--- config.mk ---
export PLATFORM = ihp-sg13g2
export DESIGN_NAME = seg_display_arbiter_flat
export DESIGN_NICKNAME = d
export VERILOG_FILES = /design/src/rtl/seg_display_arbiter_pkg.sv /design/src/rtl/seg_display_arbiter_if.sv /design/src/rtl/seg_hex_decode.sv /design/src/rtl/seg_display_arbiter.sv /design/src/flat_wrapper.sv
export SDC_FILE = /design/constraint.sdc
export NUM_CORES = 1
export LEC_CHECK = 0
export ABC_AREA = 1
export BUFFER_PORTS_ARGS = -buffer_cell sg13g2_buf_2
export CORE_MARGIN = 20
export CORE_UTILIZATION = 40
export CTS_CLUSTER_SIZE = 5
export DETAILED_ROUTE_END_ITERATION = 10
export HOLD_SLACK_MARGIN = 0.02
export PLACE_DENSITY = 0.61
export SYNTH_ARGS = -nofsm -noshare
export SYNTH_HDL_FRONTEND = slang
export SYNTH_HIERARCHICAL = 1
export SYNTH_SLANG_ARGS = --single-unit
--- constraint.sdc ---
create_clock -name clk -period 1.9 [get_ports clk]
set_input_delay 0.57 -clock clk [delete_from_list [all_inputs] [get_ports clk]]
set_output_delay 0.57 -clock clk [all_outputs]
set_load 0.03 [all_outputs]
--- src/rtl/seg_display_arbiter_pkg.sv ---
// Shared constants for the seven-segment display arbiter: active-low segment
// patterns, digit count and FSM state encoding.
package seg_pkg;

    localparam int NUM_DIGITS = 4;

    // Segment order is {g,f,e,d,c,b,a}; a 0 lights the segment.
    localparam logic [6:0] SEG_0 = 7'h40;
    localparam logic [6:0] SEG_1 = 7'h79;
    localparam logic [6:0] SEG_2 = 7'h24;
    localparam logic [6:0] SEG_3 = 7'h30;
    localparam logic [6:0] SEG_4 = 7'h19;
    localparam logic [6:0] SEG_5 = 7'h12;
    localparam logic [6:0] SEG_6 = 7'h02;
    localparam logic [6:0] SEG_7 = 7'h78;
    localparam logic [6:0] SEG_8 = 7'h00;
    localparam logic [6:0] SEG_9 = 7'h10;
    localparam logic [6:0] SEG_A = 7'h08;
    localparam logic [6:0] SEG_B = 7'h03;
    localparam logic [6:0] SEG_C = 7'h46;
    localparam logic [6:0] SEG_D = 7'h21;
    localparam logic [6:0] SEG_E = 7'h06;
    localparam logic [6:0] SEG_F = 7'h0E;

    localparam logic [7:0]            SEG_BLANK = 8'hFF;
    localparam logic [NUM_DIGITS-1:0] SEL_BLANK = 4'hF;

    typedef enum logic [1:0] {
        IDLE   = 2'd0,
        SHOW   = 2'd1,
        SWITCH = 2'd2
    } state_e;

endpackage

--- src/rtl/seg_display_arbiter_if.sv ---
// Requester-side bundle of the display arbiter: requests, values, decimal
// points in; grant, busy and the active-low display pins out.
interface seg_display_arbiter_if #(
    parameter int NUM_REQ = 2
);
    logic [NUM_REQ-1:0]    req;
    logic [NUM_REQ*16-1:0] data;
    logic [NUM_REQ*4-1:0]  dp;
    logic [NUM_REQ-1:0]    grant;
    logic                  busy;
    logic [3:0]            io_sel;
    logic [7:0]            io_seg;

    modport master (
        output req, data, dp,
        input  grant, busy, io_sel, io_seg
    );

    modport slave (
        input  req, data, dp,
        output grant, busy, io_sel, io_seg
    );
endinterface

--- src/rtl/seg_hex_decode.sv ---
// Combinational hex nibble to active-low {g,f,e,d,c,b,a} segment pattern.
module seg_hex_decode
    import seg_pkg::*;
(
    input  logic [3:0] nibble,
    output logic [6:0] seg_n
);

    always_comb begin
        seg_n = SEG_8;
        case (nibble)
            4'h0: seg_n = SEG_0;
            4'h1: seg_n = SEG_1;
            4'h2: seg_n = SEG_2;
            4'h3: seg_n = SEG_3;
            4'h4: seg_n = SEG_4;
            4'h5: seg_n = SEG_5;
            4'h6: seg_n = SEG_6;
            4'h7: seg_n = SEG_7;
            4'h8: seg_n = SEG_8;
            4'h9: seg_n = SEG_9;
            4'hA: seg_n = SEG_A;
            4'hB: seg_n = SEG_B;
            4'hC: seg_n = SEG_C;
            4'hD: seg_n = SEG_D;
            4'hE: seg_n = SEG_E;
            4'hF: seg_n = SEG_F;
            default: seg_n = SEG_8;
        endcase
    end

endmodule

--- src/rtl/seg_display_arbiter.sv ---
// Round-robin owner of a shared 4-digit common-anode display with minimum
// dwell, frame-buffered digit scanning and registered active-low pins.
module seg_display_arbiter
    import seg_pkg::*;
#(
    parameter int NUM_REQ      = 2,
    parameter int SCAN_W       = 16,
    parameter int DWELL_FRAMES = 64
) (
    input logic                  clk,
    input logic                  rst,
    seg_display_arbiter_if.slave bus
);

    localparam int PTR_W = (NUM_REQ > 1) ? $clog2(NUM_REQ) : 1;
    localparam int DW_W  = $clog2(DWELL_FRAMES + 1);

    state_e              state_q, state_d;
    logic [SCAN_W-1:0]   scan_cnt_q, scan_cnt_d;
    logic [1:0]          digit_q, digit_d;
    logic [DW_W-1:0]     dwell_q, dwell_d;
    logic [PTR_W-1:0]    rr_ptr_q, rr_ptr_d;
    logic [PTR_W-1:0]    owner_q, owner_d;
    logic [NUM_REQ-1:0]  grant_q, grant_d;
    logic                busy_q, busy_d;
    logic [3:0]          io_sel_q, io_sel_d;
    logic [7:0]          io_seg_q, io_seg_d;
    logic [15:0]         buf_data_q, buf_data_d;
    logic [3:0]          buf_dp_q, buf_dp_d;

    logic                tick;
    logic                arb_found;
    logic [PTR_W-1:0]    arb_idx;
    logic [NUM_REQ-1:0]  owner_onehot;
    logic                other_req;
    logic [3:0]          nibble;
    logic                dp_bit;
    logic [6:0]          hex_seg_n;

    // Lowest index at or after ptr with a live request, wrapping mod NUM_REQ.
    function automatic logic [PTR_W:0] arbitrate(input logic [NUM_REQ-1:0] r,
                                                 input logic [PTR_W-1:0]   ptr);
        logic             found;
        logic [PTR_W-1:0] idx;
        int               j;
        found = 1'b0;
        idx   = '0;
        for (int k = 0; k < NUM_REQ; k++) begin
            j = (int'(ptr) + k) % NUM_REQ;
            if (!found && r[j]) begin
                found = 1'b1;
                idx   = PTR_W'(j);
            end
        end
        return {found, idx};
    endfunction

    function automatic logic [15:0] pick_data(input logic [NUM_REQ*16-1:0] d,
                                              input logic [PTR_W-1:0]     idx);
        logic [15:0] r;
        r = '0;
        for (int i = 0; i < NUM_REQ; i++)
            if (PTR_W'(i) == idx) r = d[i*16 +: 16];
        return r;
    endfunction

    function automatic logic [3:0] pick_dp(input logic [NUM_REQ*4-1:0] d,
                                           input logic [PTR_W-1:0]    idx);
        logic [3:0] r;
        r = '0;
        for (int i = 0; i < NUM_REQ; i++)
            if (PTR_W'(i) == idx) r = d[i*4 +: 4];
        return r;
    endfunction

    function automatic logic [NUM_REQ-1:0] onehot(input logic [PTR_W-1:0] idx);
        logic [NUM_REQ-1:0] r;
        r = '0;
        for (int i = 0; i < NUM_REQ; i++)
            if (PTR_W'(i) == idx) r[i] = 1'b1;
        return r;
    endfunction

    assign tick                 = &scan_cnt_q;
    assign {arb_found, arb_idx} = arbitrate(bus.req, rr_ptr_q);
    assign owner_onehot         = onehot(owner_q);
    assign other_req            = |(bus.req & ~owner_onehot);

    always_comb begin
        nibble = buf_data_q[15:12];
        dp_bit = buf_dp_q[3];
        case (digit_q)
            2'd1:    begin nibble = buf_data_q[11:8]; dp_bit = buf_dp_q[2]; end
            2'd2:    begin nibble = buf_data_q[7:4];  dp_bit = buf_dp_q[1]; end
            2'd3:    begin nibble = buf_data_q[3:0];  dp_bit = buf_dp_q[0]; end
            default: begin nibble = buf_data_q[15:12]; dp_bit = buf_dp_q[3]; end
        endcase
    end

    seg_hex_decode u_hex (
        .nibble (nibble),
        .seg_n  (hex_seg_n)
    );

    always_comb begin
        state_d    = state_q;
        scan_cnt_d = scan_cnt_q + SCAN_W'(1);
        digit_d    = digit_q;
        dwell_d    = dwell_q;
        rr_ptr_d   = rr_ptr_q;
        owner_d    = owner_q;
        grant_d    = grant_q;
        io_sel_d   = io_sel_q;
        io_seg_d   = io_seg_q;
        buf_data_d = buf_data_q;
        buf_dp_d   = buf_dp_q;

        case (state_q)
            IDLE: begin
                io_sel_d = SEL_BLANK;
                io_seg_d = SEG_BLANK;
                grant_d  = '0;
                if (arb_found) begin
                    state_d    = SHOW;
                    owner_d    = arb_idx;
                    grant_d    = onehot(arb_idx);
                    dwell_d    = '0;
                    digit_d    = '0;
                    buf_data_d = pick_data(bus.data, arb_idx);
                    buf_dp_d   = pick_dp(bus.dp, arb_idx);
                end
            end

            SHOW: begin
                // Owner drop wins over dwell expiry; both blank and hand over the same way.
                if (!bus.req[owner_q] ||
                    (tick && digit_q == 2'd0 && dwell_q == DW_W'(DWELL_FRAMES) && other_req)) begin
                    state_d  = SWITCH;
                    grant_d  = '0;
                    io_sel_d = SEL_BLANK;
                    io_seg_d = SEG_BLANK;
                    rr_ptr_d = (owner_q == PTR_W'(NUM_REQ - 1)) ? '0 : owner_q + PTR_W'(1);
                end else if (tick) begin
                    io_sel_d = ~(4'b1000 >> digit_d);
                    io_seg_d = {~dp_bit, hex_seg_n};
                    digit_d  = digit_q + 2'd1;
                    if (digit_q == 2'd3) begin
                        if (dwell_q != DW_W'(DWELL_FRAMES)) dwell_d = dwell_q + DW_W'(1);
                        buf_data_d = pick_data(bus.data, owner_q);
                        buf_dp_d   = pick_dp(bus.dp, owner_q);
                    end
                end
            end

            SWITCH: begin
                if (tick) begin
                    if (arb_found) begin
                        state_d    = SHOW;
                        owner_d    = arb_idx;
                        grant_d    = onehot(arb_idx);
                        dwell_d    = '0;
                        digit_d    = '0;
                        buf_data_d = pick_data(bus.data, arb_idx);
                        buf_dp_d   = pick_dp(bus.dp, arb_idx);
                    end else begin
                        state_d = IDLE;
                    end
                end
            end

            default: begin
                state_d  = IDLE;
                grant_d  = '0;
                io_sel_d = SEL_BLANK;
                io_seg_d = SEG_BLANK;
            end
        endcase

        busy_d = (state_d != IDLE);
    end

    always_ff @(posedge clk) begin
        if (rst) begin
            state_q    <= IDLE;
            scan_cnt_q <= '0;
            digit_q    <= '0;
            dwell_q    <= '0;
            rr_ptr_q   <= '0;
            owner_q    <= '0;
            grant_q    <= '0;
            busy_q     <= 1'b0;
            io_sel_q   <= SEL_BLANK;
            io_seg_q   <= SEG_BLANK;
        end else begin
            state_q    <= state_d;
            scan_cnt_q <= scan_cnt_d;
            digit_q    <= digit_d;
            dwell_q    <= dwell_d;
            rr_ptr_q   <= rr_ptr_d;
            owner_q    <= owner_d;
            grant_q    <= grant_d;
            busy_q     <= busy_d;
            io_sel_q   <= io_sel_d;
            io_seg_q   <= io_seg_d;
        end
        buf_data_q <= buf_data_d;
        buf_dp_q   <= buf_dp_d;
    end

    assign bus.grant  = grant_q;
    assign bus.busy   = busy_q;
    assign bus.io_sel = io_sel_q;
    assign bus.io_seg = io_seg_q;

endmodule

--- src/flat_wrapper.sv ---
// flat-port wrapper written by rule: the top's interface ports become plain ports
module seg_display_arbiter_flat import seg_pkg::*;
#(
    parameter int NUM_REQ      = 2,
    parameter int SCAN_W       = 16,
    parameter int DWELL_FRAMES = 64
)
  (clk, rst, bus_req, bus_data, bus_dp, bus_grant, bus_busy, bus_io_sel, bus_io_seg);
  seg_display_arbiter_if #(.NUM_REQ(NUM_REQ)) bus_i ();
  input logic clk;
  input logic rst;
  input wire logic [$bits(bus_i.req)-1:0] bus_req;
  input wire logic [$bits(bus_i.data)-1:0] bus_data;
  input wire logic [$bits(bus_i.dp)-1:0] bus_dp;
  output wire logic [$bits(bus_i.grant)-1:0] bus_grant;
  output wire logic [$bits(bus_i.busy)-1:0] bus_busy;
  output wire logic [$bits(bus_i.io_sel)-1:0] bus_io_sel;
  output wire logic [$bits(bus_i.io_seg)-1:0] bus_io_seg;
  assign bus_i.req = bus_req;
  assign bus_i.data = bus_data;
  assign bus_i.dp = bus_dp;
  assign bus_grant = bus_i.grant;
  assign bus_busy = bus_i.busy;
  assign bus_io_sel = bus_i.io_sel;
  assign bus_io_seg = bus_i.io_seg;
  seg_display_arbiter #(.NUM_REQ(NUM_REQ), .SCAN_W(SCAN_W), .DWELL_FRAMES(DWELL_FRAMES)) u_core (.clk(clk), .rst(rst), .bus(bus_i));
endmodule
==> results of run 1 <==
[Yosys cell counts, drive strengths merged]
cell    number  area share [%]
tiehi        1            0.11
a21oi       67             8.9
nand2b       3            0.40
dfrbpq      64              46
o21ai       21             2.8
a22oi       28             4.5
nand4        5            0.80
nand2      112              12
buf         24             2.8
nor2b       16             2.2
nor3        21             3.1
inv         45             3.9
nand3       14             1.9
mux2        20             5.3
nor2        48             5.2
[layout make-up]
type                            count  share of cell area, %
Inverter                           45                  3.135
Clock buffer                       17                  4.544
Tie cell                           64                  5.386
Sequential cell                    64                  36.38
Multi-Input combinational cell    355                  38.00
Timing Repair Buffer              120                  12.56
[cell families (layout without fill, tap and decap cells)]
group | Yosys count | in the layout | synth area share, %
other | 1 | 64 | 0.1065
buffers and inverters | 69 | 182 | 6.682
AO/OA/AOI/OAI | 116 | 116 | 16.17
multiplexers | 20 | 20 | 5.324
flip-flops | 64 | 64 | 46.00
AND/OR/NAND/NOR | 219 | 219 | 25.72
[per-stage QoR]
stage	std cells	utilization, %	area [sq um]	hold WS [ps]
after global placement	630	48.93	7940	269.4
after global routing	665	53.15	8624	310.2
final	665	53.15	8624	292.4
after detailed placement	630	48.93	7940	276.6
after floorplan	552	-	7274	257.9
after CTS	659	51.97	8433	286.0
[worst register-to-register path, stage delays in order (launching register included)]
cell and delay [ps]:
sg13g2_dfrbpq_2 200, sg13g2_nand2_2 70, sg13g2_nor3_2 110, sg13g2_nand4_1 160, sg13g2_nor3_2 130, sg13g2_nand4_1 170
sg13g2_nor3_2 150, sg13g2_nand3_1 120, sg13g2_buf_4 110, sg13g2_a21oi_2 70, sg13g2_nand3_1 130, sg13g2_buf_8 120
sg13g2_nor2b_2 60, sg13g2_buf_8 90, sg13g2_nand2_1 40, sg13g2_nor2b_1 70
[registers in the layout (all words and copies together) (netlist names)]
register	flops
u_core/buf_data_q	16
u_core/scan_cnt_q	16
u_core/bus.io_seg	8
u_core/dwell_q	7
u_core/buf_dp_q	4
u_core/bus.io_sel	4
u_core/bus.grant	2
u_core/digit_q	2
u_core/state_q	2
u_core/bus.busy	1
u_core/owner_q	1
u_core/rr_ptr_q	1
[repair_timing]
action,4_1_cts,5_1_grt
setup endpoints to repair,9,42
pin swaps,1,18
endpoints found under the hold margin,0,0
resized for setup,2,30
setup buffers,12,11
[worst paths after layout]
kind | end | cells after the start
worst max register to register | u_core/dwell_q[4]$_SDFFE_PP0P_ | 15
worst min-delay path | u_core/rr_ptr_q$_SDFFE_PP0P_ | 2
worst max-delay path | u_core/dwell_q[4]$_SDFFE_PP0P_ | 15
worst min register to register | u_core/rr_ptr_q$_SDFFE_PP0P_ | 2
[metal layers]
layer / global-route usage (%) / vias up / wire, microns
Metal5: 0 / - / 0
Metal4: 0.1264 / 0 / 289
Metal3: 10.46 / 64 / 5759
Metal2: 15.15 / 1500 / 6914
Metal1: - / 1966 / -
[power by group]
group	internal, mW	switching [mW]	total, mW
Combinational	0.428	0.521	0.950
Clock	0.633	0.363	0.997
Sequential	2.14	0.0908	2.23
Total	3.20	0.975	4.18
==> impl_summary.log, run 1 <==
[metrics] mean area per synthesized cell: 13.94 sq um
[metrics] proportion of layout cells with a drive suffix above 1: about 18%
[metrics] Max Slew Vio Count: 0
[metrics] via count of the routed design: ~3500
[metrics] violations in the final reports: fanout limit
[metrics] Well Taps: 0
[metrics] largest fanout on the critical path: 7
[metrics] global route total overflow: 0
[metrics] post-route setup TNS: 0 ps
[metrics] combined buffer and inverter count along the critical path: 3
[metrics] final hold violation count: 0
[metrics] Slew headroom: 82.26%
[metrics] minimum clock period after layout: between 1500 and 2000 ps
[metrics] Area Growth Syn to Fin: 26.51%
[metrics] CP cell instances: nand2_2, nor3_2, nand4_1, nor3_2, nand4_1, nor3_2, nand3_1, buf_4, a21oi_2, nand3_1, buf_8, nor2b_2, buf_8, nand2_1, nor2b_1
[metrics] Period Utilization, post-route: approximately 100%
[metrics] maximum buffer depth of the clock tree: 2
[metrics] core area: approximately 16000 sq um
[metrics] multi-input gate area in the final layout: 3277 sq um
[metrics] buffer type at the clock tree root: sg13g2_buf_4
[metrics] worst setup path start: u_core/scan_cnt_q[0]$_SDFF_PP0_
[metrics] number of design-rule violations left by the first detailed-router iteration: ~180
[metrics] Final Total Pwr: about 4.2 mW
[metrics] total power density per cell area: 484.8 nW/um^2
[metrics] half-perimeter wire length after detailed placement: around 10 mm
[metrics] worst reg-to-reg setup slack: between 7 and 8 ps
[metrics] overall track demand over capacity in global routing: under 10%
[metrics] first-pass GRT wire length: 20.99 mm
[metrics] CTS H-Tree Depth: 4
[metrics] worst clock skew on the final layout: between 3 and 4 ps
[metrics] number of instances in the synthesized netlist: ~490
[metrics] clk sinks: 64
[metrics] Place WS: -13.64 ps
[metrics] via count of the first global-routing pass: 3572
[metrics] antenna viol nets, final: 0
[metrics] insertion delay to the later sink of the worst-skew pair: ~330 ps
[metrics] CTS tree: built
[metrics] vias per std cell: approximately 5.3
[metrics] count of max-cap constraint violations: 0
[metrics] slowest stage delay, CP: around 200 ps
[metrics] startpoint of the most critical hold path: u_core/rr_ptr_q$_SDFFE_PP0P_
[metrics] number of distinct library cell variants in the gate-level netlist after synthesis: 24
[metrics] filler instances: around 950
[metrics] reported leakage power: slightly above 500 nW
[metrics] crit path capture type: register
[metrics] sequential fraction of the synthesis area: between 40 and 50%
[metrics] Yosys Warn Count: 5
[metrics] routability-driven placement congestion ratio: 0.5272
[metrics] Yosys reg bits: 64
[metrics] cell occurring most often along the worst timing path: sg13g2_nor3_2
[metrics] total routed wirelength: about 13 mm
[metrics] routed wire length per instance: slightly below 20 microns
[metrics] initial core utilization: between 40% and 50%
[metrics] family with the most delay on the worst path: simple AND/OR/NAND/NOR gates
[metrics] DR pass1 iterations: 4
[metrics] type of the tightest min-delay check: reg -> reg
[metrics] unrepaired setup endpoints after global routing: true
[metrics] final setup violating endpoints: 0
[metrics] number of buffers created by CTS: 17
[metrics] pins over their fanout limit: 1
[metrics] FP Rows: 33
[metrics] Layout Nets: around 700
[metrics] DRC violation count after routing: 0
[metrics] # port buffers: 58
[metrics] Netlist Area Pre-Place: ~6800 sq um
[metrics] most frequent cells in the layout: 98 x sg13g2_nand2_1, 65 x sg13g2_a21oi_1, 64 x sg13g2_tiehi, 63 x sg13g2_dfrbpq_1, 62 x sg13g2_buf_2
[metrics] FF/Latch Area: about 3100 sq um
[metrics] total of hold buffers inserted after clock tree synthesis: 0
[metrics] die area: ~29000 sq um
[metrics] worst supply voltage drop on vdd: around 7 mV
[metrics] clock transition at the registers of the reported paths: roughly 30 ps
[metrics] top-level I/O count: 59
[metrics] DIE HEIGHT: about 170 microns
[metrics] final worst-path setup slack: a little over 7 ps
[metrics] most common library cell in the layout ignoring fill and taps: sg13g2_nand2_1
[metrics] worst-margin pin slew: roughly 440 ps
[metrics] critical path startpoint category: register
[metrics] endpoint arrival time on the critical path: 2110 ps
[metrics] Max Clock Freq: approximately 530 MHz
[metrics] type of the worst setup path: reg -> reg
[metrics] floorplan die width: approximately 170 microns
[metrics] required time of the worst setup path: between 2000 and 2500 ps
[metrics] run status: finished, violations left
[metrics] initial antenna violation count: 0
[metrics] critical path's slowest cell: sg13g2_dfrbpq_2
[metrics] reg2reg start: u_core/scan_cnt_q[0]$_SDFF_PP0_
[metrics] maximum number of pins on one net before global-route repair: 17
[metrics] diodes inserted: 0
Power figures use the tool's default switching activity.
==> run 2, diff against run 1 <==
- CORE_UTILIZATION: 40 -> 37
- PLACE_DENSITY: 0.61 -> 0.57
- SLEW_MARGIN: unset -> 10
==> impl_summary.log, run 2 (synthesis gave the netlist of run 1 again) <==
[metrics] maximum buffer depth of the clock tree: 2
[metrics] power share of the clock group: between 20% and 30%
[metrics] pins over their fanout limit: 1
[metrics] top-level I/O count: 59
[metrics] Layout Cells excl Fill: about 660
[metrics] FP Rows: 35
[metrics] via count of the routed design: 3510
[metrics] Placement Cell Area: a little under 8000 sq um
[metrics] crit path capture type: register
[metrics] half-perimeter wire length after detailed placement: ~11 mm
[metrics] Place WS: -10.94 ps
[metrics] total power density per cell area: ~490 nW/um^2
[metrics] initial antenna violation count: 0
[metrics] buffer type at the clock tree root: sg13g2_buf_4
[metrics] insertion delay to the later sink of the worst-skew pair: ~330 ps
[metrics] combinational share of power: between 20% and 30%
[metrics] type of the tightest min-delay check: reg -> reg
[metrics] violations in the final reports: fanout limit
[metrics] final worst-path setup slack: 33.59 ps
[metrics] via count of the first global-routing pass: about 3500
[metrics] # port buffers: just under 60
[metrics] total of hold buffers inserted after clock tree synthesis: 0
[metrics] Final Total Pwr: around 4.2 mW
[metrics] initial core utilization: a little under two fifths
[metrics] worst clock skew on the final layout: 7.668 ps
[metrics] Period Utilization, post-route: 98.23%
[metrics] sequential group share of total power: 53.8%
[metrics] CP cell instances: nand2_2, nor3_2, nand4_1, nor3_2, nand4_1, nor3_2, nand3_1, buf_2, a21oi_2, nand3_1, buf_8, buf_2, mux2_1
[metrics] required time of the worst setup path: 2110 ps
[metrics] core area: approximately 18000 sq um
[metrics] total routed wirelength: about 13 mm
[metrics] count of max-cap constraint violations: 0
[metrics] global route total overflow: 0
[metrics] worst supply voltage drop on vdd: between 7 and 8 mV
[metrics] clock transition at the registers of the reported paths: 30 ps
[metrics] critical path startpoint category: register
[metrics] antenna viol nets, final: 0
[metrics] run status: finished, violations left
[metrics] DRC violation count after routing: 0
[metrics] endpoint arrival time on the critical path: between 2000 and 2500 ps
[metrics] routed wire length per instance: about 20 microns
[metrics] slowest stage delay, CP: 190 ps
[metrics] type of the worst setup path: reg -> reg
[metrics] number of buffers created by CTS: 17
[metrics] Area Growth Syn to Fin: 24.01%
[metrics] reported leakage power: a little over 600 nW
[metrics] CTS H-Tree Depth: 4
[metrics] die area: between 30000 and 40000 sq um
[metrics] most frequent cells in the layout: 106 x sg13g2_nand2_1, 66 x sg13g2_a21oi_1, 64 x sg13g2_buf_2, 64 x sg13g2_tiehi, 63 x sg13g2_dfrbpq_1
[metrics] largest fanout on the critical path: 8
[metrics] Final Instance Area: ~8500 sq um
[metrics] first-pass GRT wire length: roughly 21 mm
[metrics] Max Slew Vio Count: 0
[metrics] maximum number of pins on one net before global-route repair: 17
[metrics] Layout Nets: slightly above 700
[metrics] final hold violation count: 0
[metrics] DR pass1 iterations: 4
[metrics] Pint: approximately 3.2 mW
[metrics] vias per std cell: between 5 and 6
[metrics] proportion of layout cells with a drive suffix above 1: between 10% and 20%
[metrics] diodes inserted: 0
[metrics] Slew headroom: between 80 and 90%
[metrics] final setup violating endpoints: 0
[metrics] overall track demand over capacity in global routing: just under 6%
[metrics] CTS tree: built
[metrics] filler instances: ~1100
[metrics] unrepaired setup endpoints after global routing: true
[metrics] critical path's slowest cell: sg13g2_dfrbpq_1
[metrics] placed instance count: 628
[metrics] cell occurring most often along the worst timing path: sg13g2_nor3_2
[metrics] worst reg-to-reg setup slack: around 34 ps
[metrics] Max Clock Freq: around 540 MHz
[metrics] worst-margin pin slew: 463.8 ps
[metrics] most common library cell in the layout ignoring fill and taps: sg13g2_nand2_1
[metrics] number of design-rule violations left by the first detailed-router iteration: 90
[metrics] routability-driven placement congestion ratio: roughly 0.53
[metrics] net switching share of the total power: around a quarter
[metrics] minimum clock period after layout: between 1500 and 2000 ps
[metrics] switching power total: ~0.97 mW
[metrics] floorplan die width: 175.7 microns
[metrics] clk sinks: 64
[metrics] DIE HEIGHT: around 180 microns
[metrics] Well Taps: 0
[run 2: per-stage QoR]
stage	hold WS (ps)	TNS, ps	utilization (%)
CTS	281.3	0	46.60
floorplan	257.9	0	-
detailed placement	270.6	-131.9	44.27
global route	272.7	-3166	47.20
finish	263.4	0	47.20
global placement	270.1	0	44.27
[run 2: routing by layer]
metal | part of all wire (%) | up-vias | GRT usage [%] | routed length [microns]
Metal1 | - | 1963 | - | -
Metal2 | 53 | 1502 | 14.07 | 6933
Metal3 | 46 | 45 | 9.788 | 6028
Metal4 | 1.6 | 0 | 0.1030 | 216
Metal5 | 0 | - | 0 | 0
[run 2: worst paths after layout]
path                                                 startpoint                         endpoint  cells after the start
worst max register to register  u_core/scan_cnt_q[1]$_SDFF_PP0_   u_core/buf_data_q[4]$_DFFE_PP_                     13
worst min-delay path            u_core/scan_cnt_q[0]$_SDFF_PP0_  u_core/scan_cnt_q[0]$_SDFF_PP0_                      1
worst max-delay path            u_core/scan_cnt_q[1]$_SDFF_PP0_   u_core/buf_data_q[4]$_DFFE_PP_                     13
worst min register to register  u_core/scan_cnt_q[0]$_SDFF_PP0_  u_core/scan_cnt_q[0]$_SDFF_PP0_                      1
[run 2: power by group through the flow]
stage | clock, mW | combinational [mW] | sequential, mW
after floorplan | 0 | 0.648 | 2.25
after global placement | 0 | 0.880 | 2.25
after detailed placement | 0 | 0.898 | 2.26
after CTS | 1.03 | 0.907 | 2.24
after global routing | 1.08 | 1.04 | 2.26
final | 0.994 | 0.925 | 2.24
[run 2: area by class of cell]
type	count	area (sq um)	share of cell area, %
tie	64	464.5	5.495
clock buffer	17	391.9	4.636
multi-input combinational	355	3228	38.18
inverter	45	264.9	3.134
sequential	64	3137	37.11
timing repair buffer	113	967.1	11.44
[run 2: worst max-delay path, delay by kind of cell, from the launching register on]
family / cells / cell delay [ps]
and+or+nand+nor: 8 / 970
buffers and inverters: 3 / 370
DFF: 1 / 190
muxes: 1 / 160
AOI/OAI and AO/OA: 1 / 70
[run 2: repair_timing]
action,CTS,global route
pin swaps,1,2
resized for setup,2,5
endpoints found under the setup margin,21,41
setup buffers,2,12
==> run 3, diff against run 2 <==
- CORE_UTILIZATION: 37 -> 52
- PLACE_DENSITY: 0.57 -> 0.77
- clock period: 1.9 -> 1.54 ns (I/O delays scaled with it)
==> impl_summary.log, run 3 (synthesis gave the netlist of run 1 again) <==
[metrics] CTS H-Tree Depth: 4
[metrics] crit path capture type: register
[metrics] type of the tightest min-delay check: reg -> reg
[metrics] worst clock skew on the final layout: slightly below 7 ps
[metrics] number of design-rule violations left by the first detailed-router iteration: 256
[metrics] maximum buffer depth of the clock tree: 2
[metrics] Layout Nets: about 740
[metrics] routed length on Metal3: around 5.9 mm
[metrics] half-perimeter wire length after detailed placement: ~11 mm
[metrics] count of max-cap constraint violations: 0
[metrics] wire length on Metal4: about 880 microns
[metrics] via count of the routed design: ~3900
[metrics] buffer type at the clock tree root: sg13g2_buf_4
[metrics] Hold WS: roughly 290 ps
[metrics] maximum number of pins on one net before global-route repair: 17
[metrics] core area: about 13000 sq um
[metrics] run status: finished, violations left
[metrics] diodes inserted: 0
[metrics] FF/Latch Area: about 3100 sq um
[metrics] Final Total Pwr: around 5.4 mW
[metrics] DR pass1 iterations: 5
[metrics] clk sinks: 64
[metrics] Well Taps: 0
[metrics] die area: roughly 24000 sq um
[metrics] worst hold path stage count: 2
[metrics] DIE HEIGHT: 154.5 microns
[metrics] Place WS: -312.4 ps
[metrics] total routed wirelength: ~14 mm
[metrics] Max Slew Vio Count: 0
[metrics] top-level I/O count: 59
[metrics] multi-input gate area in the final layout: roughly 3300 sq um
[metrics] critical path startpoint category: register
[metrics] routed wire length per instance: roughly 20 microns
[metrics] reported leakage power: roughly 270 nW
[metrics] final hold violation count: 0
[metrics] depth of the most critical reg-to-reg path: 15
[metrics] global route total overflow: 0
[metrics] most frequent cells in the layout: 101 x sg13g2_nand2_1, 73 x sg13g2_buf_1, 72 x sg13g2_buf_2, 64 x sg13g2_tiehi, 62 x sg13g2_dfrbpq_1
[metrics] routability-driven placement congestion ratio: 0.5443
[metrics] antenna viol nets, final: 0
[metrics] Area Growth Syn to Fin: 33.24%
[metrics] insertion delay to the later sink of the worst-skew pair: 340 ps
[metrics] clock transition at the registers of the reported paths: about 30 ps
[metrics] pins over their fanout limit: 1
[metrics] largest fanout on the critical path: 6
[metrics] worst supply voltage drop on vdd: 9.968 mV
[metrics] final setup violating endpoints: 48
[metrics] total power density per cell area: approximately 600 nW/um^2
[metrics] CTS tree: built
[metrics] worst-margin pin slew: between 300 and 400 ps
[metrics] total routed wire length on the Metal2 layer: between 7 and 8 mm
[metrics] number of buffers created by CTS: 17
[metrics] floorplan die width: between 150 and 200 microns
[metrics] # port buffers: 58
[metrics] FP Rows: 29
[metrics] required time of the worst setup path: 1760 ps
[metrics] Period Utilization, post-route: 120.6%
[metrics] DRC violation count after routing: 0
[metrics] endpoint arrival time on the critical path: ~2100 ps
[metrics] type of the worst setup path: reg -> reg
[metrics] via count of the first global-routing pass: 3824
[metrics] overall track demand over capacity in global routing: roughly 8.4%
[metrics] filler instances: just under 600
[metrics] final worst-path setup slack: -316.7 ps
[metrics] initial core utilization: 54.43%
[metrics] proportion of layout cells with a drive suffix above 1: 21.13%
[metrics] minimum clock period after layout: roughly 1900 ps
[metrics] first-pass GRT wire length: roughly 23 mm
[metrics] unrepaired setup endpoints after global routing: true
[metrics] Slew headroom: roughly 90%
[metrics] most common library cell in the layout ignoring fill and taps: sg13g2_nand2_1
[metrics] violations in the final reports: fanout limit, setup timing
[metrics] Max Clock Freq: 538.6 MHz
[metrics] initial antenna violation count: 0
[metrics] post-route setup TNS: -12440 ps
[metrics] vias per std cell: about 5.5
-- run 3: cell types whose count changed in the layout (fill, tap and decap cells not counted), moves of 4 or more --
cell,change
sg13g2_buf_2,+8
sg13g2_buf_1,+27
sg13g2_nand2_2,+5
sg13g2_a21oi_2,+15
sg13g2_nand2_1,-5
sg13g2_buf_4,+6
sg13g2_inv_1,-4
sg13g2_a21oi_1,-15
sg13g2_buf_8,+6
-- run 3: path summary, 6_finish.rpt --
kind,to,slack (ps),from
worst max-delay path,u_core/buf_data_q[11]$_DFFE_PP_,-320,u_core/scan_cnt_q[1]$_SDFF_PP0_
worst min-delay path,u_core/rr_ptr_q$_SDFFE_PP0P_,290,u_core/rr_ptr_q$_SDFFE_PP0P_
worst max register to register,u_core/buf_data_q[11]$_DFFE_PP_,-320,u_core/scan_cnt_q[1]$_SDFF_PP0_
worst min register to register,u_core/rr_ptr_q$_SDFFE_PP0P_,290,u_core/rr_ptr_q$_SDFFE_PP0P_
-- run 3: power by group --
part           switching (mW)  internal (mW)  total [mW]
registers               0.135           2.65        2.78
logic                   0.677          0.570        1.25
clock network           0.493          0.892        1.38
total                    1.31           4.11        5.41
-- run 3: repair_timing --
action,4_1_cts,5_1_grt
gates resized for setup,40,12
pin swaps,5,10
hold buffers,0,0
setup endpoints to repair,48,51
setup buffers,22,6
-- run 3: critical path, cell delays in order (launching register included) --
cell,delay (ps)
sg13g2_dfrbpq_2,190
sg13g2_nand2_2,60
sg13g2_nor3_2,110
sg13g2_nand4_1,160
sg13g2_nor3_2,110
sg13g2_nand4_1,150
sg13g2_nor3_2,120
sg13g2_buf_1,110
sg13g2_nand4_1,110
sg13g2_nand2_1,80
sg13g2_nand2_2,60
sg13g2_nand3_1,50
sg13g2_buf_4,110
sg13g2_buf_2,80
sg13g2_buf_8,80
sg13g2_mux2_1,150
-- run 3: metal layers --
| metal | share of wire (%) | vias up | global-route usage, % |
|---|---|---|---|
| Metal5 | 0 | - | 0 |
| Metal4 | 6.1 | 0 | 0 |
| Metal3 | 41 | 156 | 12.45 |
| Metal2 | 53 | 1687 | 22.53 |
| Metal1 | - | 2044 | - |
-- run 3: area by class of cell --
cell class / count / area share, %
multi-input combinational: 355 / 36.86
clock buffer: 32 / 5.513
sequential: 64 / 34.56
timing repair buffer: 145 / 14.92
inverter: 45 / 3.036
tie: 64 / 5.114
-- run 3: through the flow --
stage	util (%)	std cells	area [sq um]
final	72.53	705	9083
after global routing	72.53	705	9083
after CTS	72.17	706	9038
after detailed placement	65.53	659	8207
after global placement	65.53	659	8207
after floorplan	-	552	7281
